## src/rtl/key_pick_decoder.sv

```systemverilog
// Board-input front end for the tile-matching game: synchronises KEY/SW, detects presses
// and sequences new-game / first / second picks into a valid/ready pair. Optional KEY_DEBOUNCE_EN.
module key_pick_decoder #(
    parameter int unsigned DEBOUNCE_CYCLES = 2
) (
    input  logic       CLOCK_50,
    input  logic       reset,
    input  logic [9:0] SW,
    input  logic [2:0] KEY,
    output logic       new_game,
    output logic [3:0] first_idx,
    output logic [3:0] second_idx,
    output logic       pick_valid,
    input  logic       pick_ready,
    output logic       sel_err,
    output logic [1:0] state
);

    localparam int unsigned NKEY  = 3;
    localparam int unsigned NSW   = 10;
    localparam int unsigned IDX_W = 4;

    generate
        if (DEBOUNCE_CYCLES < 1) begin : g_param_check
            $error("DEBOUNCE_CYCLES must be at least 1");
        end
    endgenerate

    typedef enum logic [1:0] {
        IDLE     = 2'd0,
        PICK1    = 2'd1,
        PICK2    = 2'd2,
        WAIT_ACK = 2'd3
    } state_t;

    logic [NKEY-1:0]  key_s1_q, key_s2_q, key_filt;
    logic [NSW-1:0]   sw_s1_q, sw_s2_q;
    logic [NKEY-1:0]  lvl_q, press_q, armed_q;
    logic [1:0]       flush_q;
    logic [IDX_W-1:0] sw_cnt, sw_idx;
    logic             sw_ok;

    state_t           state_q, state_d;
    logic [IDX_W-1:0] first_q, first_d, second_q, second_d;
    logic             valid_q, valid_d, ng_q, ng_d, err_q, err_d;

    // Two-flop synchronisers; KEY idles released (high)
    always_ff @(posedge CLOCK_50 or posedge reset) begin
        if (reset) begin
            key_s1_q <= '1;
            key_s2_q <= '1;
            sw_s1_q  <= '0;
            sw_s2_q  <= '0;
        end else begin
            key_s1_q <= KEY;
            key_s2_q <= key_s1_q;
            sw_s1_q  <= SW;
            sw_s2_q  <= sw_s1_q;
        end
    end

`ifdef KEY_DEBOUNCE_EN
    localparam int unsigned CNT_W = $clog2(DEBOUNCE_CYCLES + 1);

    logic [CNT_W-1:0] cnt_q [NKEY];
    logic [NKEY-1:0]  filt_q;

    // Level is accepted after DEBOUNCE_CYCLES consecutive cycles of disagreement
    always_ff @(posedge CLOCK_50 or posedge reset) begin
        if (reset) begin
            filt_q <= '1;
            for (int k = 0; k < NKEY; k++) cnt_q[k] <= '0;
        end else begin
            for (int k = 0; k < NKEY; k++) begin
                if (key_s2_q[k] != filt_q[k]) begin
                    if (cnt_q[k] == CNT_W'(DEBOUNCE_CYCLES - 1)) begin
                        filt_q[k] <= key_s2_q[k];
                        cnt_q[k]  <= '0;
                    end else if (cnt_q[k] < CNT_W'(DEBOUNCE_CYCLES)) begin
                        cnt_q[k] <= cnt_q[k] + CNT_W'(1);
                    end
                end else begin
                    cnt_q[k] <= '0;
                end
            end
        end
    end

    assign key_filt = filt_q;
`else
    assign key_filt = key_s2_q;
`endif

    // Falling-edge press pulses; a key only arms once seen released after reset,
    // so a key held through reset deassertion never reports a press
    always_ff @(posedge CLOCK_50 or posedge reset) begin
        if (reset) begin
            flush_q <= '0;
            lvl_q   <= '1;
            press_q <= '0;
            armed_q <= '0;
        end else begin
            flush_q <= {flush_q[0], 1'b1};
            lvl_q   <= key_filt;
            press_q <= armed_q & lvl_q & ~key_filt;
            armed_q <= armed_q | ({NKEY{flush_q[1]}} & key_s2_q & key_filt);
        end
    end

    always_comb begin
        sw_cnt = '0;
        sw_idx = '0;
        for (int i = 0; i < NSW; i++) begin
            if (sw_s2_q[i]) begin
                sw_cnt = sw_cnt + IDX_W'(1);
                sw_idx = IDX_W'(i);
            end
        end
        sw_ok = (sw_cnt == IDX_W'(1));
    end

    always_ff @(posedge CLOCK_50 or posedge reset) begin
        if (reset) begin
            state_q  <= IDLE;
            first_q  <= '0;
            second_q <= '0;
            valid_q  <= 1'b0;
            ng_q     <= 1'b0;
            err_q    <= 1'b0;
        end else begin
            state_q  <= state_d;
            first_q  <= first_d;
            second_q <= second_d;
            valid_q  <= valid_d;
            ng_q     <= ng_d;
            err_q    <= err_d;
        end
    end

    // New game overrides everything; pick presses are only honoured in their own state
    always_comb begin
        state_d  = state_q;
        first_d  = first_q;
        second_d = second_q;
        valid_d  = valid_q;
        ng_d     = 1'b0;
        err_d    = 1'b0;
        if (press_q[0]) begin
            ng_d     = 1'b1;
            state_d  = PICK1;
            valid_d  = 1'b0;
            first_d  = '0;
            second_d = '0;
        end else begin
            case (state_q)
                PICK1: begin
                    if (press_q[1]) begin
                        if (sw_ok) begin
                            first_d = sw_idx;
                            state_d = PICK2;
                        end else begin
                            err_d = 1'b1;
                        end
                    end
                end
                PICK2: begin
                    if (press_q[2]) begin
                        if (sw_ok && (sw_idx != first_q)) begin
                            second_d = sw_idx;
                            valid_d  = 1'b1;
                            state_d  = WAIT_ACK;
                        end else begin
                            err_d = 1'b1;
                        end
                    end
                end
                WAIT_ACK: begin
                    if (valid_q && pick_ready) begin
                        valid_d = 1'b0;
                        state_d = PICK1;
                    end
                end
                default: ;
            endcase
        end
    end

    assign new_game   = ng_q;
    assign first_idx  = first_q;
    assign second_idx = second_q;
    assign pick_valid = valid_q;
    assign sel_err    = err_q;
    assign state      = state_q;

endmodule

```

## config.mk

```make
export PLATFORM = ihp-sg13g2
export DESIGN_NAME = key_pick_decoder
export DESIGN_NICKNAME = d
export VERILOG_FILES = /design/src/rtl/key_pick_decoder.sv
export SDC_FILE = /design/constraint.sdc
export NUM_CORES = 1
export LEC_CHECK = 0
export ABC_AREA = 1
export BUFFER_PORTS_ARGS = -buffer_cell sg13g2_buf_4
export CAP_MARGIN = 20
export CORE_ASPECT_RATIO = 0.5
export CORE_UTILIZATION = 45
export CTS_CLUSTER_SIZE = 5
export DETAILED_ROUTE_END_ITERATION = 6
export GPL_TIMING_DRIVEN = 0
export PLACE_DENSITY = 0.71
export SLEW_MARGIN = 20
export SYNTH_ARGS = -nofsm -noshare
export SYNTH_HDL_FRONTEND = slang
export SYNTH_SLANG_ARGS = --single-unit
```

## constraint.sdc

```tcl
create_clock -name CLOCK_50 -period 1.63 [get_ports CLOCK_50]
set_input_delay 0.163 -clock CLOCK_50 [delete_from_list [all_inputs] [get_ports CLOCK_50]]
set_output_delay 0.163 -clock CLOCK_50 [all_outputs]
set_load 0.01 [all_outputs]
```

Yosys cells after proc, flatten, opt, wreduce, memory -nomap -nowiden
Index checks and enable logic that the tools add are counted.
{"block": "totals", "ff_bits": 50, "out_inout_bits": 13}
{"block": "op_classes", "addsub": 9, "n_eq_ne": 10, "mux": 46, "bitwise": 6, "reduce_logical": 14}
{"cell": "$mux 4", "n": 25}
{"cell": "$add 4x1->4 const B", "n": 9}
{"cell": "$ne 3x3->1 const B", "n": 5}
{"cell": "$and 3x3->3", "n": 4}
{"cell": "$mux 1", "n": 12}
{"cell": "$mux 2", "n": 6}
{"cell": "$reduce_bool 2->1", "n": 6}
{"cell": "$pmux 2 s3", "n": 1}
{"cell": "$reduce_and 3->1", "n": 2}
{"cell": "$reduce_and 6->1", "n": 1}
{"cell": "$eq 2x2->1 const B", "n": 2}
{"cell": "$eq 4x1->1 const B", "n": 1}
{"cell": "$ne 4x4->1", "n": 1}
{"cell": "$pmux 1 s2", "n": 2}
{"cell": "$reduce_and 4->1", "n": 1}
{"cell": "$reduce_bool 4->1", "n": 1}
{"cell": "$not 3->3", "n": 1}
{"cell": "$or 3x3->3", "n": 1}
{"cell": "$reduce_bool 3->1", "n": 1}
{"cell": "$eq 2x1->1 const B", "n": 1}
{"cell": "$logic_and 1x1->1", "n": 2}

Depth between registers and ports, before layout
Gate-level depths: netlist of the first run.
{"block": "logic_depth", "ltp_word": 25, "depth_mapped": 16}

Worst setup path before layout of the first run
No wires, ideal clock.
{"block": "synth_path", "path_kind": "register to register", "startpoint": "reg sw_s2_q[0]", "endpoint": "reg state_q[1], in the netlist state[1]", "setup_ns": 0.119, "arrival_time_ns": 1.101, "t_required_ns": 1.511, "setup_slack_ns": 0.410, "stages_incl_launch_ff": 14, "cell_sequence": "dfrbpq_1 -> nand2_2 -> nand3_1 -> nand3_1 -> nand2_2 -> nand3_1 -> nand2_1 -> nand2_1 -> nor2b_2 -> nand2_2 -> o21ai_1 -> nand2_1 -> nand2_1 -> nand2_1"}
{"block": "synth_via", "elab_chain_cells": 23}
{"item": "start: declaration", "line": "37", "text": "logic [NSW-1:0] sw_s1_q, sw_s2_q;"}
{"item": "start signal: assignment", "line": "58", "text": "sw_s2_q <= sw_s1_q;"}
{"item": "$mux 1 (*)", "line": "114", "text": "if (sw_s2_q[i]) begin"}
{"item": "$add 4x1->4", "line": "115", "text": "sw_cnt = sw_cnt + IDX_W'(1);"}
{"item": "$mux 4 (*)", "line": "114"}
{"item": "$add 4x1->4", "line": "115"}
{"item": "$mux 4 (*)", "line": "114"}
{"item": "$add 4x1->4", "line": "115"}
{"item": "$mux 4 (*)", "line": "114"}
{"item": "$add 4x1->4", "line": "115"}
{"item": "[... 7 more ...]"}
{"item": "$add 4x1->4", "line": "115"}
{"item": "$mux 4 (*)", "line": "114"}
{"item": "$add 4x1->4", "line": "115"}
{"item": "$mux 4 (*)", "line": "114"}
{"item": "$eq 4x1->1 (*)", "line": "119", "text": "sw_ok = (sw_cnt == IDX_W'(1));"}
{"item": "$logic_and 1x1->1", "line": "168", "text": "if (sw_ok && (sw_idx != first_q)) begin"}
{"item": "$ne 3x3->1 (no source line)"}
{"item": "$reduce_and 6->1 (no source line) (*)"}
{"item": "end signal: assignment", "line": "131", "text": "state_q <= state_d;"}
{"item": "end: declaration", "line": "43", "text": "state_t state_q, state_d;"}
Mark *: on every way between the ends. The rest lies on a longest branch, timed or not.
A chain may end at the register's enable or synchronous reset.

Worst setup path after layout of the first run
{"block": "layout_path", "startpoint": "reg sw_s2_q[0]", "endpoint": "reg valid_q, in the netlist pick_valid"}
{"block": "layout_via", "elab_chain_cells": 23}
{"item": "$mux 1 (*)", "line": "114"}
{"item": "$add 4x1->4", "line": "115"}
{"item": "$mux 4 (*)", "line": "114"}
{"item": "$add 4x1->4", "line": "115"}
{"item": "$mux 4 (*)", "line": "114"}
{"item": "$add 4x1->4", "line": "115"}
{"item": "$mux 4 (*)", "line": "114"}
{"item": "$add 4x1->4", "line": "115"}
{"item": "[... 7 more ...]"}
{"item": "$add 4x1->4", "line": "115"}
{"item": "$mux 4 (*)", "line": "114"}
{"item": "$add 4x1->4", "line": "115"}
{"item": "$mux 4 (*)", "line": "114"}
{"item": "$eq 4x1->1 (*)", "line": "119"}
{"item": "$logic_and 1x1->1 (*)", "line": "168"}
{"item": "$ne 3x3->1 (no source line) (*)"}
{"item": "$reduce_and 4->1 (no source line) (*)"}
{"item": "end signal: assignment", "line": "134", "text": "valid_q <= valid_d;"}
{"item": "end: declaration", "line": "45", "text": "logic valid_q, valid_d, ng_q, ng_d, err_q, err_d;"}
Marked as above.

==> results of run 1 <==
==> power by group <==
part / total, mW / switching [mW] / internal, mW
clock network: 0.463 / 0.249 / 0.214
registers: 1.76 / 0.0436 / 1.72
logic: 0.272 / 0.140 / 0.132
total: 2.50 / 0.432 / 2.07
==> metrics by stage <==
stage	area (um2)	util (%)	std cells	total power, mW
floorplan	3580	-	191	1.93
global placement	3980	52.4	219	2.03
detailed placement	4040	53.1	227	2.04
CTS	4210	55.3	242	2.51
global route	4370	57.4	252	2.61
finish	4370	57.4	252	2.50
==> flip-flops by register name (all words and copies together) (netlist names) <==
| name | flops |
|---|---|
| new_game | 1 |
| lvl_q | 3 |
| second_idx | 4 |
| pick_valid | 1 |
| armed_q | 3 |
| sw_s2_q | 10 |
| press_q | 3 |
| key_s1_q | 3 |
| state | 2 |
| sw_s1_q | 10 |
| flush_q | 2 |
| first_idx | 4 |
| sel_err | 1 |
| key_filt | 3 |
==> kinds of logic (layout without fill, tap and decap cells) <==
kind of cell              after synthesis  count (layout)  share of synthesized area [%]
and+or+nand+nor                        79              79                           19.0
DFF                                    50              50                           68.5
other                                   1               1                          0.203
xor gates and xnor gates                2               2                          0.811
buffers and inverters                  36              97                           5.73
AOI/OAI and AO/OA                      23              23                           5.83
==> cell type report <==
type	instances	area, um2
sequential	50	2450
timing repair buffer	46	628
clock inverter	6	32.7
inverter	36	205
multi-input combinational	104	916
tie	1	7.26
fill	393	3240
clock buffer	9	131
==> per-layer routing <==
metal	up-vias	wire length [um]	GRT usage, %
Metal2	585	2360	10.7
Metal5	-	0	0
Metal3	24	2250	7.46
Metal1	755	-	-
Metal4	0	70	0
==> worst paths after layout <==
path | start | to
hold reg to reg | sw_s1_q[0]$_DFF_PP0_ | sw_s2_q[0]$_DFF_PP0_
hold / removal | KEY[0] | key_s1_q[0]$_DFF_PP1_
setup / recovery | sw_s2_q[0]$_DFF_PP0_ | pick_valid$_DFFE_PP0P_
setup reg to reg | sw_s2_q[0]$_DFF_PP0_ | pick_valid$_DFFE_PP0P_
min in group asynchronous | reset | sw_s1_q[9]$_DFF_PP0_
max in group asynchronous | reset | key_filt[1]$_DFF_PP1_
==> layout by cell type (no fill, tap or decap), drive strengths merged <==
| cell type | n |
|---|---|
| nor3 | 6 |
| nand4 | 1 |
| buf | 45 |
| o21ai | 16 |
| nor2b | 3 |
| and3 | 1 |
| a21oi | 7 |
| nand2b | 1 |
| nand2 | 42 |
| xnor2 | 2 |
| inv | 42 |
| tiehi | 1 |
| nand3 | 17 |
| nor2 | 8 |
| dfrbpq | 50 |
| dlygate4sd3 | 10 |
==> worst max-delay path, stage by stage (launching register included) <==
cell and delay [ns]:
dfrbpq_1 0.24, nand2_2 0.08, nand3_1 0.08, nand3_1 0.13, nand2_2 0.09, nand3_1 0.08, nand2_1 0.05, nand2_1 0.07
nor2b_2 0.08, nand3_1 0.13, nand3_1 0.11, nand2_1 0.09, nand2_1 0.05, nand2_1 0.04
==> timing repair <==
item,CTS,global route
resized for setup,0,0
hold buffers,0,10
hold endpoints to repair,0,10
==> results.yml, run 1 <==
global_routing:
  first_global_vias: 1388
  grt_use_total_pct: 4.44
  grt_max_degree: 9
  grt_overflow_total: 0
  grt_pass1_wl_um: 7850
  antenna_found_initial: 0
floorplan:
  die_area_um2: 15800
  start_util_pct: 47.0
  design.portCount: 29
  dieHeight_um: 98.1
  coreArea_um2: 7610
  placement_rows: 16
  die_w_um: 161
  nWellTaps: 0
worst_setup_path:
  criticalPathCategory: "flip-flop to flip-flop"
  start_kind: "flip-flop"
  critical_path_arrival_ns: 1.52
  critPathMaxFanout: 5
  cp.required_ns: 1.74
  crit_path_end_kind: "flip-flop"
  worstRegToRegCells: 13
  worst-r2r-setup-slack_ns: 0.22
synthesis:
  ys_seq_elements: 50
  synth.area.top_cells: "dfrbpq_1 68%, nand2_1 6.9%, inv_1 5.0%"
  synth_cells: 191
  synth_nets: 207
  yosysTopAreaCell: "dfrbpq_1"
  synth_top_cell_area_share_pct: 68.5
  syn_area_um2: 3580
  synthTopCellsByCount: "50 x dfrbpq_1, 34 x nand2_1, 33 x inv_1, 17 x nand3_1, 16 x o21ai_1"
  ys_seq_area_share_pct: 68.5
  syn_avg_cell_area_um2: 18.7
  synth_cell_type_count: 20
  synth_flop_cell: "dfrbpq_1"
  synth.most_common_cell: "dfrbpq_1"
  yosys_warnings: 1
timing:
  drv_fanout: 0
  min_period_ns: 1.41
  drv_slew: 0
  finalHoldViolations: 0
  finalCritPeriodShare_pct: 86.3
  rsz0062_at_grt: "false"
  final-setup-viol-count: 0
  fin_ws_ns: 0.223
  fin_setup_tns_ns: 0
  whs_ns: 0.0517
  finalClockSkew_ns: 0.00512
  tightest_slew_ns: 0.246
  max_freq_mhz: 711
  max-slew-margin-rel_pct: 90.2
cells_and_area:
  area_delta_synth_final_pct: 22.1
  diodes: 0
  drive_above_1_share_pct: 20.6
  finalNetCount: 264
detailed_routing:
  route.detailed.drc: 0
  ant_nets: 0
  viasPerCell: 5.41
  drtIter0Drc: 46
  vias: 1364
  routed_wl_um: 4680
  routedWlPerCell_um: 18.6
  drt_first_pass_iters: 4
pwr:
  cellPowerDensity_nw_per_um2: 572
  vdd_drop_max_uv: 7130
  p_leak_nw: 231
clocking:
  insertion_delay_ns: 0.23
  cts-buffers-inserted: 9
  cts_setup_buffers: 0
  clkTransAtPathRegs_ns: 0.04
  tritoncts: "built"
  cts.sinks: 50
  cts_buffer_depth: 2
  htreeDepth: 3
  cts_root_buffer: "buf_4"
min_path:
  hold_class: "primary input to flip-flop"
  min_delay_path_depth: 2
run_status:
  status: "finished, final reports clean"
run:
  cap_violations: 0
place:
  place_ws_ns: 0.246
  place_hpwl_um: 3460
  gp_congestion: 0.476
  port_buffers: 28
Note: power is estimated with default switching activity, not from simulation.
==> inputs of run 2 (changes only) <==
--- a/config.mk
+++ b/config.mk
@@ -8,7 +8,7 @@
 export ABC_AREA = 1
 export BUFFER_PORTS_ARGS = -buffer_cell sg13g2_buf_4
 export CAP_MARGIN = 20
-export CORE_ASPECT_RATIO = 0.5
+export CORE_ASPECT_RATIO = 0.8
 export CORE_UTILIZATION = 45
 export CTS_CLUSTER_SIZE = 5
 export DETAILED_ROUTE_END_ITERATION = 6
==> run 2 against run 1 <==
  * Register-to-register slack worse by 0.03 ns
  * Critical path type unchanged
  * Worst setup slack worse by 0.029 ns
  * Sequential share of layout area unchanged
  * Core utilization up 0.72 points
  * Critical endpoint is now state[1]$_DFFE_PP0P_
  * Fmax down 2.0%
  * Clock power up 1%
  * Count of clock-buffer cells in the layout unchanged
  * Global-route usage up 0.44 points
  * Power up 0.18%
  * Critical path depth down 1
  * Clock skew down 0.0022 ns
  * Largest cell class unchanged
  * Flip-flop and latch count unchanged
==> results.yml, run 2 (same netlist as run 1, synthesis figures left out) <==
detailed_routing:
  ant_nets: 0
  route.detailed.drc: 0
  vias: 1367
  metal2Wirelength_um: 2610
  metal4_length_um: 52
  routed_wl_um: 4840
  wl_metal3_um: 2180
  top_layer: "Metal4"
  drt_first_pass_iters: 4
  drtIter0Drc: 48
  viasPerCell: 5.42
  routedWlPerCell_um: 19.2
global_routing:
  first_global_vias: 1423
  grt_use_total_pct: 4.87
  grt_pass1_wl_um: 8090
  antenna_found_initial: 0
  grt_max_degree: 9
  grt_overflow_total: 0
worst_setup_path:
  critPathMaxFanout: 5
  start_kind: "flip-flop"
  cp.required_ns: 1.75
  criticalPathCategory: "flip-flop to flip-flop"
  crit_path_end_kind: "flip-flop"
  critical_path_arrival_ns: 1.55
pwr:
  total_power_mw: 2.50
  cellPowerDensity_nw_per_um2: 573
  p_leak_nw: 222
  vdd_drop_max_uv: 7180
cells_and_area:
  reg.largest.list: "sw_s1_q (10), sw_s2_q (10)"
  diodes: 0
  area_delta_synth_final_pct: 22.1
  finalNetCount: 264
  post-route-util_pct: 58.2
  most-common-layout-cells: "50 x dfrbpq_1, 39 x inv_1, 37 x buf_4"
  final_common_cell: "dfrbpq_1"
  nFillCells: 405
  stdcell_count: 252
  drive_above_1_share_pct: 20.6
timing:
  whs_ns: 0.0437
  drv_slew: 0
  max_freq_mhz: 697
  fin_setup_tns_ns: 0
  finalCritPeriodShare_pct: 88.1
  tightest_slew_ns: 0.248
  drv_fanout: 0
  finalClockSkew_ns: 0.00295
  rsz0062_at_grt: "false"
  max-slew-margin-rel_pct: 90.1
  finalHoldViolations: 0
  min_period_ns: 1.44
  final-setup-viol-count: 0
floorplan:
  placement_rows: 20
  start_util_pct: 47.6
  design.portCount: 29
  die_w_um: 135
  coreArea_um2: 7510
  die_area_um2: 15500
  dieHeight_um: 115
  nWellTaps: 0
place:
  place_hpwl_um: 3580
  port_buffers: 28
  gp_congestion: 0.471
  dpl.cell_count: 227
clocking:
  cts.sinks: 50
  clkTransAtPathRegs_ns: 0.05
  tritoncts: "built"
  insertion_delay_ns: 0.23
  htreeDepth: 3
  cts_resized: 0
  cts_buffer_depth: 2
  cts-buffers-inserted: 9
  cts_root_buffer: "buf_4"
  cts_setup_buffers: 0
run_status:
  status: "finished, final reports clean"
min_path:
  hold_class: "primary input to flip-flop"
run:
  cap_violations: 0
## run 2: worst max-delay path, stage by stage, from the launching register on
cell and delay (ns):
dfrbpq_1 0.24, nand2_2 0.08, nand3_1 0.08, nand3_1 0.14, nand2_2 0.09, nand3_1 0.08, nand2_1 0.05, nand2_1 0.07
nor2b_2 0.07, nand2_2 0.08, o21ai_1 0.17, nand3_1 0.12, nand2_1 0.05
## run 2: final cells by class
class / instances / area (um2) / area share (%)
sequential: 50 / 2450 / 56.1
timing repair buffer: 46 / 628 / 14.4
clock buffer: 9 / 131 / 2.99
inverter: 36 / 205 / 4.69
multi-input combinational: 104 / 916 / 21.0
clock inverter: 6 / 32.7 / 0.748
tie: 1 / 7.26 / 0.166
## run 2: stage by stage
step,instance area [um2],worst slack (ns)
finish,4370,0.195
global route,4370,0.0463
CTS,4210,0.214
detailed placement,4040,0.247
global placement,3980,0.0490
floorplan,3580,0.385
## run 2: final timing paths
kind                                            from                    end  slack, ns  depth (start not counted)
worst min-delay path                          KEY[2]  key_s1_q[2]$_DFF_PP1_       0.04                          2
max in group asynchronous                      reset   flush_q[0]$_DFF_PP0_       0.77                          5
worst max register to register  sw_s2_q[0]$_DFF_PP0_   state[1]$_DFFE_PP0P_       0.19                         12
min in group asynchronous                      reset   press_q[2]$_DFF_PP0_       0.32                          3
worst min register to register  sw_s1_q[2]$_DFF_PP0_   sw_s2_q[2]$_DFF_PP0_       0.19                          0
worst max-delay path            sw_s2_q[0]$_DFF_PP0_   state[1]$_DFFE_PP0P_       0.19                         12
## run 2: routing by layer
metal,up-vias,GRT usage (%)
Metal5,-,0
Metal4,0,0.157
Metal3,9,7.95
Metal2,599,11.9
Metal1,759,-
## run 2: power breakdown
group | internal (mW) | total, mW | switching [mW]
clock | 0.214 | 0.468 | 0.254
combinational | 0.132 | 0.273 | 0.140
sequential | 1.72 | 1.76 | 0.0425
total | 2.07 | 2.50 | 0.437
## run 2: timing repair
item	in CTS	in global routing
hold endpoints to repair	0	10
hold buffers	0	10
setup endpoints to repair	0	0
==> inputs of run 3 (changes only) <==
--- a/config.mk
+++ b/config.mk
@@ -14,6 +14,7 @@
 export DETAILED_ROUTE_END_ITERATION = 6
 export GPL_TIMING_DRIVEN = 0
 export PLACE_DENSITY = 0.71
+export RECOVER_POWER = 25
 export SLEW_MARGIN = 20
 export SYNTH_ARGS = -nofsm -noshare
 export SYNTH_HDL_FRONTEND = slang
==> run 3 against run 2 <==
  * First-iteration DRC count is 4.2% lower
  * Flip-flop and latch count stayed put
  * Wire length down 0.35%
  * Combinational power about the same
  * Highest routed layer unchanged
==> results.yml, run 3 (same netlist as run 1, synthesis figures left out) <==
timing:
  rsz0062_at_grt: "false"
  finalHoldViolations: 0
  fin_ws_ns: 0.195
  max_freq_mhz: 697
  finalCritPeriodShare_pct: 88.1
  final-setup-viol-count: 0
  finalClockSkew_ns: 0.00295
  tightest_slew_ns: 0.248
  drv_fanout: 0
  fin_setup_tns_ns: 0
  min_period_ns: 1.44
  drv_slew: 0
  max-slew-margin-rel_pct: 90.1
worst_setup_path:
  start_kind: "flip-flop"
  cp.required_ns: 1.75
  reg2reg_to: "state[1]$_DFFE_PP0P_"
  crit-reg2reg-launch: "sw_s2_q[0]$_DFF_PP0_"
  worst-r2r-setup-slack_ns: 0.19
  worstRegToRegCells: 12
  critPathMaxFanout: 5
  critical_path_arrival_ns: 1.55
  crit_path_end_kind: "flip-flop"
  criticalPathCategory: "flip-flop to flip-flop"
clocking:
  htreeDepth: 3
  cts-buffers-inserted: 9
  cts_resized: 0
  clkTransAtPathRegs_ns: 0.05
  cts_buffer_depth: 2
  insertion_delay_ns: 0.23
  cts.sinks: 50
  tritoncts: "built"
  cts_root_buffer: "buf_4"
run_status:
  status: "finished, final reports clean"
place:
  dpl.cell_count: 227
  placed_area_um2: 4040
  place_ws_ns: 0.247
  port_buffers: 28
  place_hpwl_um: 3580
  gp_congestion: 0.471
run:
  cap_violations: 0
min_path:
  hp-start: "KEY[2]"
  min_delay_path_depth: 2
  hold_class: "primary input to flip-flop"
  whs_endpoint: "key_s1_q[2]$_DFF_PP1_"
cells_and_area:
  fin_area_um2: 4370
  final_common_cell: "dfrbpq_1"
  stdcell_count: 252
  diodes: 0
  most-common-layout-cells: "50 x dfrbpq_1, 39 x inv_1, 34 x nand2_1"
  area_delta_synth_final_pct: 22.1
  reg.largest.list: "sw_s1_q (10), sw_s2_q (10)"
  drive_above_1_share_pct: 18.3
  finalNetCount: 264
pwr:
  power_frac_seq_pct: 70.5
  p_leak_nw: 221
  cellPowerDensity_nw_per_um2: 573
  switchingPower_mw: 0.436
  total_power_mw: 2.50
  combPwrFrac_pct: 10.8
  clkPwrFrac_pct: 18.7
  internal_power_mw: 2.07
  vdd_drop_max_uv: 5460
  switching_share_pct: 17.4
detailed_routing:
  viasPerCell: 5.40
  ant_nets: 0
  vias: 1361
  route.detailed.drc: 0
  drt_first_pass_iters: 4
  routed_wl_um: 4820
  drtIter0Drc: 46
  routedWlPerCell_um: 19.1
floorplan:
  die_w_um: 135
  dieHeight_um: 115
  coreArea_um2: 7510
  start_util_pct: 47.6
  die_area_um2: 15500
  design.portCount: 29
  placement_rows: 20
  nWellTaps: 0
global_routing:
  grt_overflow_total: 0
  grt_pass1_wl_um: 8090
  antenna_found_initial: 0
  first_global_vias: 1423
  grt_max_degree: 9
  grt_use_total_pct: 4.87
==> run 3: cell count changes in the layout (fill, tap and decap cells not counted), sizes merged <==
cell and change:
dlygate4sd2 +6, buf -6
==> run 3: timing repair <==
action,4_1_cts,5_1_grt
setup endpoints to repair,0,0
hold buffers,0,10
endpoints found under the hold margin,0,10
setup buffers,0,0
==> run 3: metal layers <==
| metal | up-vias | routed length [um] | GRT usage (%) |
|---|---|---|---|
| Metal1 | 759 | - | - |
| Metal2 | 593 | 2620 | 11.9 |
| Metal3 | 9 | 2150 | 7.95 |
| Metal4 | 0 | 52 | 0.157 |
| Metal5 | - | 0 | 0 |
==> run 3: through the flow <==
step / utilization (%) / hold WS [ns]
final: 58.2 / 0.148
after global routing: 58.2 / 0.132
after global placement: 53.0 / 0.184
after floorplan: - / 0.184
after CTS: 56.0 / 0.00474
after detailed placement: 53.8 / 0.184
==> run 3: worst max-delay path by stage <==
stage | startpoint | endpoint | slack (ns)
after CTS | sw_s2_q[0]$_DFF_PP0_ | state[1]$_DFFE_PP0P_ | 0.21
final | sw_s2_q[0]$_DFF_PP0_ | state[1]$_DFFE_PP0P_ | 0.19
after floorplan | reset | armed_q[0]$_DFF_PP0_ | 0.38
after global placement | reset | second_idx[1]$_DFFE_PP0P_ | 0.05
after detailed placement | sw_s2_q[0]$_DFF_PP0_ | state[1]$_DFFE_PP0P_ | 0.25
after global routing | sw_s2_q[0]$_DFF_PP0_ | state[1]$_DFFE_PP0P_ | 0.05
==> run 3: cell type report <==
type	instances	area [um2]
inverters	36	205
fillers	405	3140
clock buffers	9	131
tie cells	1	7.26
multi-input cells	104	916
flip-flops and latches	50	2450
repair buffers	46	628
clock inverters	6	32.7
==> run 3: power by group through the flow <==
stage	sequential, mW	combinational, mW	clock [mW]
after CTS	1.76	0.260	0.483
after detailed placement	1.78	0.258	0
after global placement	1.78	0.248	0
after floorplan	1.78	0.146	0
after global routing	1.77	0.307	0.530
final	1.76	0.271	0.468
==> run 3: worst max-delay path: stages (launching register included) <==
cell      delay (ns)
dfrbpq_1        0.24
nand2_2         0.08
nand3_1         0.08
nand3_1         0.14
nand2_2         0.09
nand3_1         0.08
nand2_1         0.05
nand2_1         0.07
nor2b_2         0.07
nand2_2         0.08
o21ai_1         0.17
nand3_1         0.12
nand2_1         0.05
